This run uses the IHP SG13G2 PDK with a modified .lib file. The gates' delay, capacitance and power values were changed, so the results differ from those of the original IHP SG13G2. The other PDK files (.lef, .gds, wire RC) are unchanged.

`src/rtl/nn_pkg.sv`:
```
// rtl/nn_pkg.sv - shared FP32 constants and bank-state type for the dense-layer datapath
package nn_pkg;

  localparam int FP32_W     = 32;
  localparam int DEF_FAN_IN = 30;

  localparam logic [FP32_W-1:0] FP32_ZERO = 32'h0000_0000;

  typedef enum logic [1:0] {
    EMPTY   = 2'd0,
    FILLING = 2'd1,
    FULL    = 2'd2
  } bank_state_e;

endpackage

```
`src/rtl/act_bank.sv`:
```
// rtl/act_bank.sv - one NUM_IN x DW activation register bank with indexed write, clear and zero-pad
module act_bank
  import nn_pkg::*;
#(
  parameter int NUM_IN = DEF_FAN_IN,
  parameter int DW     = FP32_W
) (
  input  logic                       clk,
  input  logic                       rst_n,
  input  logic                       we,
  input  logic [$clog2(NUM_IN)-1:0]  widx,
  input  logic [DW-1:0]              wdata,
  input  logic                       clr,
  input  logic                       pad,
  output logic [NUM_IN*DW-1:0]       rd_flat
);

  logic [NUM_IN-1:0][DW-1:0] mem_q;
  logic [NUM_IN-1:0][DW-1:0] mem_d;

  // Next contents: clear wins; otherwise write one word and, when padding, zero every later slot
  always_comb begin
    mem_d = mem_q;
    if (clr) begin
      mem_d = '0;
    end else begin
      for (int k = 0; k < NUM_IN; k++) begin
        if (we && (int'(widx) == k)) begin
          mem_d[k] = wdata;
        end else if (pad && (k > int'(widx))) begin
          mem_d[k] = FP32_ZERO;
        end
      end
    end
  end

  // Bank storage register
  always_ff @(posedge clk or negedge rst_n) begin
    if (!rst_n) begin
      mem_q <= '0;
    end else begin
      mem_q <= mem_d;
    end
  end

  assign rd_flat = mem_q;

endmodule

```
`src/rtl/act_vector_loader.sv`:
```
// rtl/act_vector_loader.sv - double-buffered serial-to-vector FP32 activation loader (option macro: ACT_LOADER_ZERO_PAD_EN)
module act_vector_loader
  import nn_pkg::*;
#(
  parameter int NUM_IN = DEF_FAN_IN,
  parameter int DW     = FP32_W
) (
  input  logic                 clk,
  input  logic                 rst_n,
  input  logic [DW-1:0]        s_data,
  input  logic                 s_valid,
  input  logic                 s_last,
  output logic                 s_ready,
  output logic [NUM_IN*DW-1:0] vec_out,
  output logic                 vec_valid,
  input  logic                 vec_ready,
  output logic                 err_len
);

  localparam int            IW       = $clog2(NUM_IN);
  localparam logic [IW-1:0] LAST_IDX = IW'(NUM_IN - 1);

  bank_state_e          state_q [2];
  bank_state_e          state_d [2];
  logic                 wr_bank_q, wr_bank_d;
  logic                 rd_bank_q, rd_bank_d;
  logic [IW-1:0]        wr_idx_q, wr_idx_d;
  logic                 run_q, run_d;
  logic                 vec_valid_q, vec_valid_d;
  logic                 err_len_q, err_len_d;
  logic [NUM_IN*DW-1:0] vec_out_q, vec_out_d;

  logic [1:0]           bank_we, bank_clr, bank_pad;
  logic [NUM_IN*DW-1:0] bank_rd [2];
  logic                 accept, rel, at_last, short_vec;

  // run_q keeps s_ready low until the first edge after reset release
  assign s_ready   = run_q & (state_q[wr_bank_q] != FULL);
  assign accept    = s_valid & s_ready;
  assign rel       = vec_valid_q & vec_ready;
  assign at_last   = (wr_idx_q == LAST_IDX);
  assign short_vec = s_last & ~at_last;

  // Bank state machines, pointers and write controls
  always_comb begin
    state_d   = state_q;
    wr_bank_d = wr_bank_q;
    rd_bank_d = rd_bank_q;
    wr_idx_d  = wr_idx_q;
    run_d     = 1'b1;
    err_len_d = 1'b0;
    bank_we   = 2'b00;
    bank_clr  = 2'b00;
    bank_pad  = 2'b00;

    // A FULL read bank can never be the bank being written, so release and fill never collide
    if (rel) begin
      state_d[rd_bank_q] = EMPTY;
      rd_bank_d          = ~rd_bank_q;
    end

    if (accept) begin
      if (short_vec) begin
        err_len_d = 1'b1;
        wr_idx_d  = '0;
`ifdef ACT_LOADER_ZERO_PAD_EN
        bank_we[wr_bank_q]  = 1'b1;
        bank_pad[wr_bank_q] = 1'b1;
        state_d[wr_bank_q]  = FULL;
        wr_bank_d           = ~wr_bank_q;
`else
        bank_clr[wr_bank_q] = 1'b1;
        state_d[wr_bank_q]  = EMPTY;
`endif
      end else if (at_last) begin
        err_len_d          = ~s_last;
        bank_we[wr_bank_q] = 1'b1;
        state_d[wr_bank_q] = FULL;
        wr_bank_d          = ~wr_bank_q;
        wr_idx_d           = '0;
      end else begin
        bank_we[wr_bank_q] = 1'b1;
        state_d[wr_bank_q] = FILLING;
        wr_idx_d           = wr_idx_q + IW'(1);
      end
    end
  end

  // Output stage: valid/data are re-registered from the read bank; drop valid on the releasing edge
  always_comb begin
    vec_valid_d = (state_q[rd_bank_q] == FULL) & ~rel;
    vec_out_d   = bank_rd[rd_bank_q];
  end

  // Control and output registers
  always_ff @(posedge clk or negedge rst_n) begin
    if (!rst_n) begin
      state_q[0]  <= EMPTY;
      state_q[1]  <= EMPTY;
      wr_bank_q   <= 1'b0;
      rd_bank_q   <= 1'b0;
      wr_idx_q    <= '0;
      run_q       <= 1'b0;
      vec_valid_q <= 1'b0;
      err_len_q   <= 1'b0;
      vec_out_q   <= '0;
    end else begin
      state_q     <= state_d;
      wr_bank_q   <= wr_bank_d;
      rd_bank_q   <= rd_bank_d;
      wr_idx_q    <= wr_idx_d;
      run_q       <= run_d;
      vec_valid_q <= vec_valid_d;
      err_len_q   <= err_len_d;
      vec_out_q   <= vec_out_d;
    end
  end

  for (genvar b = 0; b < 2; b++) begin : g_bank
    act_bank #(
      .NUM_IN (NUM_IN),
      .DW     (DW)
    ) u_bank (
      .clk     (clk),
      .rst_n   (rst_n),
      .we      (bank_we[b]),
      .widx    (wr_idx_q),
      .wdata   (s_data),
      .clr     (bank_clr[b]),
      .pad     (bank_pad[b]),
      .rd_flat (bank_rd[b])
    );
  end

  assign vec_valid = vec_valid_q;
  assign vec_out   = vec_out_q;
  assign err_len   = err_len_q;

endmodule

```
`config.mk`:
```
export PLATFORM = ihp-sg13g2
export DESIGN_NAME = act_vector_loader
export DESIGN_NICKNAME = d
export VERILOG_FILES = /design/src/rtl/nn_pkg.sv /design/src/rtl/act_bank.sv /design/src/rtl/act_vector_loader.sv
export SDC_FILE = /design/constraint.sdc
export NUM_CORES = 2
export LEC_CHECK = 0
export BUFFER_PORTS_ARGS = -buffer_cell sg13g2_buf_2
export CELL_PAD_IN_SITES_DETAIL_PLACEMENT = 0
export CELL_PAD_IN_SITES_GLOBAL_PLACEMENT = 2
export CORE_UTILIZATION = 50
export CTS_CLUSTER_DIAMETER = 150
export CTS_CLUSTER_SIZE = 4
export DETAILED_ROUTE_END_ITERATION = 6
export HOLD_SLACK_MARGIN = 0.12
export LIB_FILES = /design/modified/sg13g2_stdcell_typ_1p20V_25C.lib
export PLACE_DENSITY_LB_ADDON = 0.1
export RECOVER_POWER = 25
export SETUP_SLACK_MARGIN = 0.2
export SYNTH_ARGS = -nofsm -noshare
export SYNTH_HDL_FRONTEND = slang
export SYNTH_SLANG_ARGS = --single-unit
```
`constraint.sdc`:
```
create_clock -name clk -period 4 [get_ports clk]
set_input_delay 0.2 -clock clk [delete_from_list [all_inputs] [get_ports clk]]
set_output_delay 0.2 -clock clk [all_outputs]
set_load 0.03 [all_outputs]
```
`ihp-sg13g2_excerpts/config.mk`:
```
# Excerpt of ihp-sg13g2/config.mk
# The design's config.mk overrides what is set with ?=.
export DONT_USE_CELLS += \
sg13g2_lgcp_1 \
sg13g2_sighold \
sg13g2_slgcp_1 \
sg13g2_dfrbp_2
export MIN_ROUTING_LAYER    ?= Metal2
export MAX_ROUTING_LAYER    ?= Metal5
```
`ihp-sg13g2_excerpts/tech.lef`:
```
# Excerpt of ihp-sg13g2/lef/sg13g2_tech.lef
LAYER Metal1
  TYPE ROUTING ;
  DIRECTION HORIZONTAL ;
  PITCH 0.42 ;
  WIDTH 0.16 ;
END Metal1
LAYER Metal2
  TYPE ROUTING ;
  DIRECTION VERTICAL ;
  PITCH 0.48 ;
  WIDTH 0.20 ;
END Metal2
LAYER Metal3
  TYPE ROUTING ;
  DIRECTION HORIZONTAL ;
  PITCH 0.42 ;
  WIDTH 0.20 ;
END Metal3
LAYER Metal4
  TYPE ROUTING ;
  DIRECTION VERTICAL ;
  PITCH 0.48 ;
  WIDTH 0.20 ;
END Metal4
LAYER Metal5
  TYPE ROUTING ;
  DIRECTION HORIZONTAL ;
  PITCH 0.42 ;
  WIDTH 0.20 ;
END Metal5
# Excerpt of ihp-sg13g2/lef/sg13g2_stdcell.lef
SITE CoreSite
  CLASS CORE ;
  SIZE 0.48 BY 3.78 ;
END CoreSite
```
`ihp-sg13g2_excerpts/setRC.tcl`:
```
# Excerpt of ihp-sg13g2/setRC.tcl
# Resistance in kohm and capacitance in pF, per um of wire. Final timing uses extracted values instead.
set_layer_rc -layer Metal2 -resistance 2.53519E-03 -capacitance 1.69121E-04
set_layer_rc -layer Metal3 -resistance 1.54329E-03 -capacitance 1.82832E-04
set_layer_rc -layer Metal4 -resistance 6.31424E-04 -capacitance 1.66454E-04
set_layer_rc -layer Metal5 -resistance 6.84051E-04 -capacitance 8.57431E-05
set_wire_rc -signal -resistance 2.07259E-03 -capacitance 1.73072E-04
set_wire_rc -clock -resistance 2.48603E-03 -capacitance 1.44812E-04
```
`ihp-sg13g2_excerpts/modified/cells.lib`:
```
/* Modified .lib (not the original IHP SG13G2 values) */
/* An excerpt, not the whole library; the values are the modified ones that the flow read. It holds,
   for a selection of cell families, the type with the most instances after synthesis. Some cells of
   the worst setup path after synthesis are included. Some of that path's arcs have their delay
   table, with only the index points near the path's slews and loads. Of an arc's conditions, only
   those that set its delay on the path are kept. The other tables are samples, cut to their first
   index points. Other cells, attributes and tables are omitted. */
/* /design/modified/sg13g2_stdcell_typ_1p20V_25C.lib (modified) */
library (sg13g2_stdcell_typ_1p20V_25C) {
  delay_model : table_lookup;
  capacitive_load_unit (1,pf);
  leakage_power_unit : "1pW";
  time_unit : "1ns";
  voltage_unit : "1V";
  nom_voltage : 1.2;
  power_lut_template (POWER_7x7ds1) {
    variable_1 : input_transition_time;
    variable_2 : total_output_net_capacitance;
  }
  lu_table_template (TIMING_DELAY_7x7ds1) {
    variable_1 : input_net_transition;
    variable_2 : total_output_net_capacitance;
  }
  power_lut_template (passive_POWER_7x1ds1) {
    variable_1 : input_transition_time;
  }
  cell (sg13g2_a21o_1) {
    area : 12.7008;
    cell_leakage_power : 246.942;
    pin (X) {
      direction : "output";
      function : "((A1*A2)+B1)";
      timing () {
        related_pin : "A1";
        timing_sense : positive_unate;
        timing_type : combinational;
        cell_rise (TIMING_DELAY_7x7ds1) {
          index_1 ("0.0186, 0.0966, 0.174");
          index_2 ("0.001, 0.0234, 0.039");
          values ( \
            "0.0985378, 0.184781, 0.238477", \
            "0.142304, 0.2287, 0.28237", \
            "0.173322, 0.261087, 0.314799" \
          );
        }
      }
    }
    pin (A1) {
      direction : "input";
      capacitance : 0.00233712;
      rise_capacitance : 0.00233058;
      fall_capacitance : 0.00234366;
    }
    pin (A2) {
      direction : "input";
      capacitance : 0.00241431;
      rise_capacitance : 0.0024522;
      fall_capacitance : 0.00237642;
    }
    pin (B1) {
      direction : "input";
      capacitance : 0.0022632;
      rise_capacitance : 0.00231853;
      fall_capacitance : 0.00220789;
    }
  }
  cell (sg13g2_and2_2) {
    area : 10.8864;
    cell_leakage_power : 267.106;
    pin (X) {
      direction : "output";
      function : "(A*B)";
    }
    pin (A) {
      direction : "input";
      capacitance : 0.00220862;
      rise_capacitance : 0.0022121;
      fall_capacitance : 0.00220513;
    }
    pin (B) {
      direction : "input";
      capacitance : 0.0022213;
      rise_capacitance : 0.00227193;
      fall_capacitance : 0.00217068;
    }
  }
  cell (sg13g2_and3_1) {
    area : 12.7008;
    pin (X) {
      direction : "output";
      function : "(A*B*C)";
      timing () {
        related_pin : "C";
        timing_sense : positive_unate;
        timing_type : combinational;
        cell_rise (TIMING_DELAY_7x7ds1) {
          index_1 ("0.0186, 0.0966");
          index_2 ("0.001, 0.0234, 0.039");
          values ( \
            "0.109144, 0.189023, 0.235776", \
            "0.13992, 0.220492, 0.26714" \
          );
        }
      }
    }
    pin (A) {
      direction : "input";
      capacitance : 0.00220608;
      rise_capacitance : 0.00219988;
      fall_capacitance : 0.00221226;
    }
    pin (B) {
      direction : "input";
      capacitance : 0.00218754;
      rise_capacitance : 0.00222418;
      fall_capacitance : 0.00215089;
    }
    pin (C) {
      direction : "input";
      capacitance : 0.00219456;
      rise_capacitance : 0.00224165;
      fall_capacitance : 0.00214746;
    }
  }
  cell (sg13g2_buf_2) {
    area : 9.072;
    pin (X) {
      direction : "output";
      function : "A";
      timing () {
        related_pin : "A";
        timing_sense : positive_unate;
        timing_type : combinational;
        cell_rise (TIMING_DELAY_7x7ds1) {
          index_1 ("0.0186, 0.0966, 0.174");
          index_2 ("0.001, 0.0468, 0.078");
          values ( \
            "0.0953161, 0.214543, 0.288944", \
            "0.158964, 0.280029, 0.354348", \
            "0.200146, 0.323729, 0.398162" \
          );
        }
      }
    }
    pin (A) {
      direction : "input";
      capacitance : 0.00233114;
      rise_capacitance : 0.00237007;
      fall_capacitance : 0.00229221;
    }
  }
  cell (sg13g2_buf_8) {
    area : 23.5872;
    cell_leakage_power : 1149.87;
    pin (X) {
      direction : "output";
      function : "A";
      internal_power () {
        related_pin : "A";
        rise_power (POWER_7x7ds1) {
          index_1 ("0.0186, 0.0966");
          index_2 ("0.001, 0.1872");
          values ( \
            "0.0265723, 0.0296114", \
            "0.0260489, 0.0281518" \
          );
        }
      }
    }
    pin (A) {
      direction : "input";
      capacitance : 0.00762354;
      rise_capacitance : 0.00775088;
      fall_capacitance : 0.00749622;
    }
  }
  cell (sg13g2_dfrbpq_1) {
    area : 48.9888;
    cell_leakage_power : 566.673;
    pin (Q) {
      direction : "output";
      function : "IQ";
      timing () {
        related_pin : "CLK";
        timing_sense : non_unate;
        timing_type : rising_edge;
        cell_rise (TIMING_DELAY_7x7ds1) {
          index_1 ("0.0186, 0.0966");
          index_2 ("0.001, 0.0234, 0.039");
          values ( \
            "0.157875, 0.223772, 0.267521", \
            "0.195822, 0.262299, 0.306165" \
          );
        }
      }
    }
    pin (CLK) {
      direction : "input";
      capacitance : 0.00252041;
      rise_capacitance : 0.00270211;
      fall_capacitance : 0.00230842;
      internal_power () {
        rise_power (passive_POWER_7x1ds1) {
          index_1 ("0.0186, 0.0966");
          values ( \
            "0.00972118, 0.00938124" \
          );
        }
      }
    }
    pin (D) {
      direction : "input";
      capacitance : 0.00129185;
      rise_capacitance : 0.00128267;
      fall_capacitance : 0.00130105;
    }
    pin (RESET_B) {
      direction : "input";
      capacitance : 0.00462886;
      rise_capacitance : 0.0046379;
      fall_capacitance : 0.00462133;
    }
    ff (IQ,IQN) {
      clear : "RESET_B'";
      clocked_on : "CLK";
      next_state : "D";
    }
  }
  cell (sg13g2_inv_1) {
    area : 5.4432;
    cell_leakage_power : 77.4939;
    pin (Y) {
      direction : "output";
      function : "!(A)";
      timing () {
        related_pin : "A";
        timing_sense : negative_unate;
        timing_type : combinational;
        cell_rise (TIMING_DELAY_7x7ds1) {
          index_1 ("0.0186, 0.0966");
          index_2 ("0.001, 0.0234, 0.039");
          values ( \
            "0.0199478, 0.08235, 0.124293", \
            "0.0386384, 0.123558, 0.167172" \
          );
        }
      }
    }
    pin (A) {
      direction : "input";
      capacitance : 0.00240866;
      rise_capacitance : 0.00245213;
      fall_capacitance : 0.0023652;
    }
  }
  cell (sg13g2_mux2_1) {
    area : 18.144;
    cell_leakage_power : 384.289;
    pin (X) {
      direction : "output";
      function : "(!S*A0)+(S*A1)";
      timing () {
        related_pin : "S";
        timing_sense : negative_unate;
        timing_type : combinational;
        when : "(A0 * !A1)";
        cell_fall (TIMING_DELAY_7x7ds1) {
          index_1 ("0.0186, 0.0966");
          index_2 ("0.001, 0.0234, 0.039");
          values ( \
            "0.249493, 0.368431, 0.43346", \
            "0.309586, 0.428395, 0.493643" \
          );
        }
      }
      internal_power () {
        related_pin : "S";
        rise_power (POWER_7x7ds1) {
          index_1 ("0.0186, 0.0966");
          index_2 ("0.001, 0.0234");
          values ( \
            "0.00825986, 0.00860621", \
            "0.00817674, 0.00850552" \
          );
        }
      }
    }
    pin (A0) {
      direction : "input";
      capacitance : 0.00230786;
      rise_capacitance : 0.0023431;
      fall_capacitance : 0.00227261;
    }
    pin (A1) {
      direction : "input";
      capacitance : 0.00239423;
      rise_capacitance : 0.00242933;
      fall_capacitance : 0.00235913;
    }
    pin (S) {
      direction : "input";
      capacitance : 0.00419176;
      rise_capacitance : 0.00423017;
      fall_capacitance : 0.00415334;
    }
  }
  cell (sg13g2_nand3_1) {
    area : 9.072;
    cell_leakage_power : 130.777;
    pin (Y) {
      direction : "output";
      function : "!(A*B*C)";
      timing () {
        related_pin : "B";
        timing_sense : negative_unate;
        timing_type : combinational;
        cell_fall (TIMING_DELAY_7x7ds1) {
          index_1 ("0.0186, 0.0966");
          index_2 ("0.001, 0.0234, 0.039");
          values ( \
            "0.0511822, 0.181097, 0.270378", \
            "0.0761289, 0.214142, 0.303874" \
          );
        }
      }
    }
    pin (A) {
      direction : "input";
      capacitance : 0.00210223;
      rise_capacitance : 0.00212849;
      fall_capacitance : 0.00207597;
    }
    pin (B) {
      direction : "input";
      capacitance : 0.00219693;
      rise_capacitance : 0.00227388;
      fall_capacitance : 0.00211997;
    }
    pin (C) {
      direction : "input";
      capacitance : 0.00217479;
      rise_capacitance : 0.00226318;
      fall_capacitance : 0.00208641;
    }
  }
  cell (sg13g2_nor3_1) {
    area : 9.072;
    cell_leakage_power : 118.855;
    pin (Y) {
      direction : "output";
      function : "!(A+B+C)";
    }
    pin (A) {
      direction : "input";
      capacitance : 0.00298087;
      rise_capacitance : 0.00294043;
      fall_capacitance : 0.0030213;
    }
    pin (B) {
      direction : "input";
      capacitance : 0.00299204;
      rise_capacitance : 0.00298252;
      fall_capacitance : 0.00300156;
    }
    pin (C) {
      direction : "input";
      capacitance : 0.00286977;
      rise_capacitance : 0.00294642;
      fall_capacitance : 0.00279313;
    }
  }
  cell (sg13g2_nor3_2) {
    area : 16.3296;
    pin (Y) {
      direction : "output";
      function : "!(A+B+C)";
      timing () {
        related_pin : "B";
        timing_sense : negative_unate;
        timing_type : combinational;
        cell_rise (TIMING_DELAY_7x7ds1) {
          index_1 ("0.0186, 0.0966");
          index_2 ("0.001, 0.0468, 0.078");
          values ( \
            "0.0808719, 0.336744, 0.508306", \
            "0.111555, 0.37311, 0.54535" \
          );
        }
      }
    }
    pin (A) {
      direction : "input";
      capacitance : 0.00570209;
      rise_capacitance : 0.00563697;
      fall_capacitance : 0.00576722;
    }
    pin (B) {
      direction : "input";
      capacitance : 0.00569428;
      rise_capacitance : 0.00569265;
      fall_capacitance : 0.00569591;
    }
    pin (C) {
      direction : "input";
      capacitance : 0.00551613;
      rise_capacitance : 0.00568572;
      fall_capacitance : 0.00534653;
    }
  }
  cell (sg13g2_o21ai_1) {
    area : 9.072;
    cell_leakage_power : 126.64;
    pin (Y) {
      direction : "output";
      function : "!((A1+A2)*B1)";
      timing () {
        related_pin : "A1";
        timing_sense : negative_unate;
        timing_type : combinational;
        cell_rise (TIMING_DELAY_7x7ds1) {
          index_1 ("0.0186, 0.0966");
          index_2 ("0.001, 0.0234, 0.039");
          values ( \
            "0.100262, 0.33544, 0.496476", \
            "0.143022, 0.384048, 0.545508" \
          );
        }
      }
    }
    pin (A1) {
      direction : "input";
      capacitance : 0.00242752;
      rise_capacitance : 0.00249421;
      fall_capacitance : 0.00236082;
    }
    pin (A2) {
      direction : "input";
      capacitance : 0.00240523;
      rise_capacitance : 0.00253983;
      fall_capacitance : 0.00227064;
    }
    pin (B1) {
      direction : "input";
      capacitance : 0.00231093;
      rise_capacitance : 0.00237573;
      fall_capacitance : 0.00224614;
    }
  }
  cell (sg13g2_or2_1) {
    area : 9.072;
    cell_leakage_power : 190.726;
    pin (X) {
      direction : "output";
      function : "(A+B)";
      timing () {
        related_pin : "A";
        timing_sense : positive_unate;
        timing_type : combinational;
        cell_rise (TIMING_DELAY_7x7ds1) {
          index_1 ("0.0186, 0.0966");
          index_2 ("0.001, 0.0234");
          values ( \
            "0.072713, 0.15782", \
            "0.120654, 0.206436" \
          );
        }
      }
    }
    pin (A) {
      direction : "input";
      capacitance : 0.00209844;
      rise_capacitance : 0.00209041;
      fall_capacitance : 0.00210646;
    }
    pin (B) {
      direction : "input";
      capacitance : 0.00195255;
      rise_capacitance : 0.00199662;
      fall_capacitance : 0.00190848;
    }
  }
  cell (sg13g2_tiehi) {
    area : 7.2576;
    cell_leakage_power : 70.8406;
    pin (L_HI) {
      direction : "output";
      function : "1";
    }
  }
  cell (sg13g2_xnor2_1) {
    area : 14.5152;
    cell_leakage_power : 181.133;
    pin (Y) {
      direction : "output";
      function : "!(A^B)";
      timing () {
        related_pin : "A";
        timing_sense : non_unate;
        timing_type : combinational;
        cell_rise (TIMING_DELAY_7x7ds1) {
          index_1 ("0.0186, 0.0966");
          index_2 ("0.001, 0.0234, 0.039");
          values ( \
            "0.0794183, 0.272166, 0.403467", \
            "0.119629, 0.319131, 0.450963" \
          );
        }
      }
    }
    pin (A) {
      direction : "input";
      capacitance : 0.00579044;
      rise_capacitance : 0.00582463;
      fall_capacitance : 0.00575626;
    }
    pin (B) {
      direction : "input";
      capacitance : 0.00524096;
      rise_capacitance : 0.0052629;
      fall_capacitance : 0.00521902;
    }
  }
}
```
(results with the modified .lib)
# Word-level counts from Yosys, hierarchy flattened
# Cells that the tools add are included.
totals:
  regBits: 2894
  inputBits: 37
  output_inout_bits: 963
  word_cells: 346
classes:
  n_addsub: 1
  order_cmp: 6
  eq_ne: 32
  mux: 90
  n_bitwise: 23
  reduce_logical: 125
ops:
  columns: ["operator", "count"]
  rows:
  - ["$mux W960", 5]
  - ["$mux W32", 60]
  - ["$reduce_bool A2 Y1", 60]
  - ["$eq A5 B5 Y1 const B", 17]
  - ["$logic_and A1 B1 Y1", 63]
  - ["$eq A5 B4 Y1 const B", 8]
  - ["$mux W2", 12]
  - ["$eq A5 B3 Y1 const B", 4]
  - ["$mux W4", 4]
  - ["$mux W5", 2]
  - ["$and A4 B4 Y4", 2]
  - ["$not A4 Y4", 2]
  - ["$not A1 Y1", 6]
  - ["$add A5 B1 Y5 const B", 1]
  - ["$and A1 B1 Y1", 5]
  - ["$eq A5 B2 Y1 const B", 1]
  - ["$logic_not A5 Y1", 1]
  - ["$and A2 B2 Y2", 2]
  - ["$demux W2 S1", 2]
  - ["$ge A2 B2 Y1 const B", 2]
  - ["$lt A2 B1 Y1 const B", 2]
  - ["$mux W1", 4]
  - ["$not A1 Y2", 2]
  - ["$not A2 Y2", 2]
  - ["other kinds (7)", 8]

# Depth between registers and ports, before layout
depth:
  ltp_word: 12
  depth_mapped: 11
  mapped_depth_nobuf: 4

# By module
# From an unflattened synthesis, not the netlist that was laid out.
hier_totals:
  cells_unflattened: 10041
  area_unflattened_um2: 222274.9
modules_own_cells:
  columns: ["mod", "n_inst", "cells_each", "area_per_inst_um2", "seq_area_each_um2"]
  rows:
  - ["act_bank", 2, 3955, 75606.0, 47029.2]
  - ["act_vector_loader", 1, 2131, 71062.8, 47715.1]

# Least setup slack after synthesis
# No wires, ideal clock.
synth_path:
  path_kind: "input to register"
  start: "input s_valid"
  end: "register g_bank[1].u_bank.mem_q (netlist bit g_bank[1].u_bank.rd_flat[107])"
  setup_time_ns: 0.132
  arrival_ns: 1.771
  required_ns: 3.868
  setup_slack_ns: 2.097
  stages: 10
  path_buffers: 6
  cell_sequence: "buf_2 and3_1 buf_8 nand3_1 buf_8 buf_16 nor3_2 buf_8 buf_8 mux2_1"
synth_via:
  elab_chain_cells: 4
  elab_cells_between_ends: 6
  classes_between: "3 x mux; 1 x bitwise; 2 x reduce/logical"
synth_lines:
  columns: ["element", "line_no", "text"]
  rows:
  - ["start: declaration", "act_vector_loader.sv:11", "input logic s_valid,"]
  - ["$and A1 B1 Y1 (*)", "act_vector_loader.sv:39", "assign accept = s_valid & s_ready;"]
  - ["$mux W2", "act_vector_loader.sv:62", "if (accept) begin"]
  - ["$logic_and A1 B1 Y1", "act_bank.sv:28", "if (we && (int'(widx) == k)) begin"]
  - ["$reduce_bool A2 Y1 (no line)", null, null]
  - ["end signal: assignment", "act_bank.sv:42", "mem_q <= mem_d;"]
  - ["end: declaration", "act_bank.sv:18", "logic [NUM_IN-1:0][DW-1:0] mem_q;"]
# Mark *: on every way between the ends. The rest lies on a longest branch, timed or not.
# A chain may end at the register's enable or synchronous reset.

# Cells and area after synthesis, for the excerpt's cell types
synth_cell_usage:
  columns: ["lib_cell", "count", "total_area_um2"]
  rows:
  - ["dfrbpq_1", 2894, 141773.6]
  - ["mux2_1", 2818, 51129.8]
  - ["buf_8", 294, 6934.6]
  - ["buf_2", 135, 1224.7]
  - ["nor3_1", 84, 762.0]
  - ["a21o_1", 70, 889.1]
  - ["inv_1", 34, 185.1]
  - ["and2_2", 29, 315.7]
  - ["nor3_2", 28, 457.2]
  - ["nand3_1", 19, 172.4]
  - ["o21ai_1", 9, 81.6]
  - ["or2_1", 3, 27.2]
  - ["and3_1", 2, 25.4]
  - ["xnor2_1", 1, 14.5]
  - ["tiehi", 1, 7.3]
  - ["types not in the excerpt (16)", 307, 8861.5]
  - ["all cells", 6728, 212861.8]

# Cell delays on the worst setup path before layout
# No wires, ideal clock.
synth_path_start:
  path_kind: "input to register"
  input_arrival_ns: 0.2000
synth_path_arcs:
  columns: ["lib_cell", "arc", "edge_in_out", "input_transition_ns", "load_pF", "cell_delay_ns", "t_out_ns"]
  rows:
  - ["buf_2", "A to X", "rise to rise", 0.0000, 0.0090, 0.1010, 0.3010]
  - ["and3_1", "C to X", "rise to rise", 0.0506, 0.0078, 0.1459, 0.4469]
  - ["buf_8", "A to X", "rise to rise", 0.0537, 0.0068, 0.1278, 0.5747]
  - ["nand3_1", "B to Y", "rise to fall", 0.0320, 0.0075, 0.0936, 0.6683]
  - ["buf_8", "A to X", "fall to fall", 0.0874, 0.0299, 0.1805, 0.8488]
  - ["buf_16", "A to X", "fall to fall", 0.0492, 0.0563, 0.1488, 0.9976]
  - ["nor3_2", "B to Y", "fall to rise", 0.0466, 0.0078, 0.1299, 1.1275]
  - ["buf_8", "A to X", "rise to rise", 0.1237, 0.0394, 0.2001, 1.3276]
  - ["buf_8", "A to X", "rise to rise", 0.0636, 0.0423, 0.1598, 1.4873]
  - ["mux2_1", "S to X", "rise to fall", 0.0615, 0.0013, 0.2841, 1.7714]
synth_capture:
  arrival_ns: 1.7714
  required_ns: 3.8682
  setup_slack_ns: 2.0967

(results with the modified .lib)
==> out/results.tsv <==
stage	metric	value	unit
layout	fin cells	9491	
logic_synthesis	register area share after synthesis	66.6	%
floorplanning	IO Pins	1000	
drt	WL Metal4	5500	um
logic_synthesis	Synth Instances	6728	
grt	antenna violations before repair	31	
grt	vias in the first global route	71099	
grt	GRT Total Usage	12.3	%
placed_design	hpwl dp	351000	um
critical_path	R2R depth	5	
run_status	failing checks	max-fanout violations	
layout	area of the multi-input gates	54700	um2
drt	drt wl/cell	49.0	um
placed_design	I/O Buffers	999	
critical_path	R2R Path Start	rd_bank_q	
drt	wl on Metal2	233000	um
run	Max Cap Viol	0	
pwr	Pint	66100	uW
worst_hold_path	hold path depth	2	
run_status	status	complete, but fails checks	
layout	Nets	9472	
floorplanning	num rows	172	
logic_synthesis	main flop type after synthesis	dfrbpq_1	
sta	max-fanout violation count	2	
clock_tree	Clock Tree Root	buf_16	
clock_tree	Clock Latency Late Sink	920	ps
logic_synthesis	synth top area cells	dfrbpq_1 67%, mux2_1 24%, buf_16 3.4%, buf_8 3.3%, buf_2 0.58%	
floorplanning	Die Wd	687	um
pwr	pwr dens	319	nW/um2
pwr	Flop pwr share	49.7	%
logic_synthesis	Syn Area/Cell	31.6	um2
pwr	Worst VDD drop	0.00888	V
sta	# setup viols final	0	
pwr	Comb pwr share	8.4	%
floorplanning	Initial Utilization	50.2	%
drt	Pre-Repair DR Iteration Count	5	
drt	Final ANT Viol Nets	0	
floorplanning	Core ar.	424000	um2
layout	fill cell count	18762	
sta	clk_skew	22.9	ps
layout	Post-Route Utilization	61.1	%
pwr	net switching power	16400	uW
sta	setup_tns	0	ps
drt	# DRC	0	
sta	Worst-Margin Slew	1130	ps
clock_tree	H-tree depth	7	
pwr	clock group share of total power	41.9	%
grt	first-pass GRT wire length	649000	um
layout	synthesis-to-layout area growth	21.6	%
critical_path	RR Endpoint	vec_out[17]	
drt	final WL	465000	um
critical_path	CP endpoint kind	asynchronous set/reset pin	
floorplanning	Well Taps	0	
critical_path	critical path class	in2async	
layout	share of cells above drive strength 1	15.9	%
clock_tree	post-CTS sizing	0	
logic_synthesis	leading area contributor after synthesis	dfrbpq_1	
clock_tree	clock transition at the registers of the reported paths	40	ps
sta	relative slew slack	54.8	%
pwr	sw frac	19.8	%
drt	vias per cell	6.59	
logic_synthesis	flop and latch count out of synthesis	2894	
critical_path	arrival time worst endpoint	4250	ps
critical_path	CP Launch Point	rst_n	
critical_path	flop2flop setup slack	540	ps
grt	total gr overflow	0	
sta	fmax	280	MHz
sta	crit share post-route	89.4	%
critical_path	crit path max fanout	8	
drt	DR vias	62513	
logic_synthesis	post-synth net total	6765	
floorplanning	Die ar.	473000	um2
sta	final hold viol count	0	
logic_synthesis	Netlist Area Pre-Place	213000	um2
clock_tree	total CTS buffers	869	
floorplanning	Die Y	687	um
logic_synthesis	post-synth top area share	66.6	%
placed_design	Placed Cells	8526	
logic_synthesis	count of cell types in the netlist	31	
layout	FF/Latch Area	142000	um2
grt	largest net degree at the start of global routing	17	
pwr	leakage power	16.5	uW
critical_path	CP Capture Point	vec_out[949]	
sta	Tmin final	3580	ps
clock_tree	CTS Buffer Depth	4	
critical_path	CP Launch Type	input pin	
placed_design	final RePlAce weighted congestion	0.533	
sta	unrepaired setup endpoints after global routing	no	
critical_path	Req. time, crit path	4670	ps
logic_synthesis	YS warnings	1	
sta	Slew Viols, Final	0	
drt	routed wire length on Metal3	226000	um
clock_tree	CTS Sinks	2894	
clock_tree	CTS tree	done	
worst_hold_path	HP Class	reg2reg	
drt	initial DRC count	2603	
-- registers in the layout, indices dropped and copies added, names as in the netlist --
register / count
run_q: 1
wr_bank_q: 1
vec_valid: 1
err_len: 1
vec_out: 960
g_bank.u_bank.rd_flat: 1920
wr_idx_q: 5
rd_bank_q: 1
state_q: 4
-- cells by family (layout without fill, tap and decap cells) --
| logic type | after synthesis | in the layout | synth area share [%] |
|---|---|---|---|
| AO/OA/AOI/OAI | 117 | 117 | 0.628 |
| multiplexers | 2818 | 2818 | 24.0 |
| buffers and inverters | 680 | 3430 | 7.68 |
| flip-flops | 2894 | 2894 | 66.6 |
| XOR/XNOR | 1 | 1 | 0.00682 |
| other | 1 | 14 | 0.00341 |
| AND/OR/NAND/NOR | 217 | 217 | 1.06 |
-- layer usage --
metal,vias up,share of wire [%],GRT usage (%)
Metal1,31549,-,-
Metal5,-,0.0045,0
Metal2,30415,50,27.8
Metal3,545,49,21.7
Metal4,4,1.2,0.0619
-- power groups by stage --
stage	Combinational [uW]	Sequential [uW]	Clock [uW]
floorplan	3280	42300	0
global placement	7190	41300	0
detailed placement	7190	41400	0
CTS	7280	41000	34700
global route	7520	41300	35900
finish	6960	41000	34500
-- synthesized netlist by cell type, types with 9 or more instances --
library cell / instances
inv_1: 34
and2_2: 29
nand2_1: 11
o21ai_1: 9
nor3_2: 28
mux2_1: 2818
buf_8: 294
a21o_1: 70
and2_1: 9
buf_2: 135
dfrbpq_1: 2894
buf_16: 159
nor3_1: 84
a21oi_1: 34
nand3_1: 19
buf_4: 50
-- how the worst min path moves through the flow --
stage,start,to,slack [ps]
6_report,state_q[3],state_q[3],290
5_1_grt,s_data[26],g_bank[1].u_bank.rd_flat[954],150
4_1_cts,s_data[26],g_bank[0].u_bank.rd_flat[954],130
3_5_place_dp,state_q[3],state_q[3],280
3_3_place_gp,state_q[3],state_q[3],270
2_1_floorplan,state_q[3],state_q[3],260
-- layout by cell type, fill, tap and decap left out, drive strengths merged --
| master | instances |
|---|---|
| xnor2 | 1 |
| and3 | 2 |
| dlygate4sd3 | 36 |
| a21oi | 34 |
| nor3 | 112 |
| a221oi | 4 |
| nand3b | 6 |
| dfrbpq | 2894 |
| tiehi | 1 |
| buf | 3359 |
| o21ai | 9 |
| or2 | 3 |
| nand2b | 7 |
| inv | 35 |
| and2 | 38 |
| nor4 | 2 |
| nand3 | 19 |
| nand2 | 11 |
| nand4 | 4 |
| a21o | 70 |
| nor2b | 6 |
| or3 | 1 |
| mux2 | 2818 |
| antennanp | 13 |
| nor2 | 6 |
-- cell type report --
cell class	instances	share of cell area [%]
Antenna cell	13	0.0273
Clock buffer	913	16.0
Clock inverter	1	0.00280
Inverter	34	0.0715
Multi-Input combinational cell	3153	21.1
Sequential cell	2894	54.8
Tie cell	1	0.00280
Timing Repair Buffer	2482	7.98
-- through the flow --
| step | hold WS [ps] | cell area, um2 | worst slack [ps] | total power (uW) |
|---|---|---|---|---|
| after detailed placement | 278 | 218000 | 371 | 48600 |
| after CTS | 132 | 260000 | 467 | 83000 |
| final | 295 | 259000 | 424 | 82500 |
| after global routing | 148 | 259000 | 160 | 84700 |
| after floorplan | 263 | 213000 | 2100 | 45500 |
| after global placement | 275 | 218000 | 450 | 48500 |
-- repair_timing --
| item | in CTS | in global routing |
|---|---|---|
| hold buffers | 36 | 0 |
| endpoints found under the setup margin | 0 | 1 |
| setup buffers | 0 | 2 |
| endpoints found under the hold margin | 425 | 0 |
-- worst max-delay path, stage by stage --
cell and delay [ps]:
dlygate4sd3_1 590, buf_1 660, buf_1 860, buf_1 610, buf_1 460, buf_1 400
buf_1 450
Note: power is estimated with default switching activity, not from simulation.
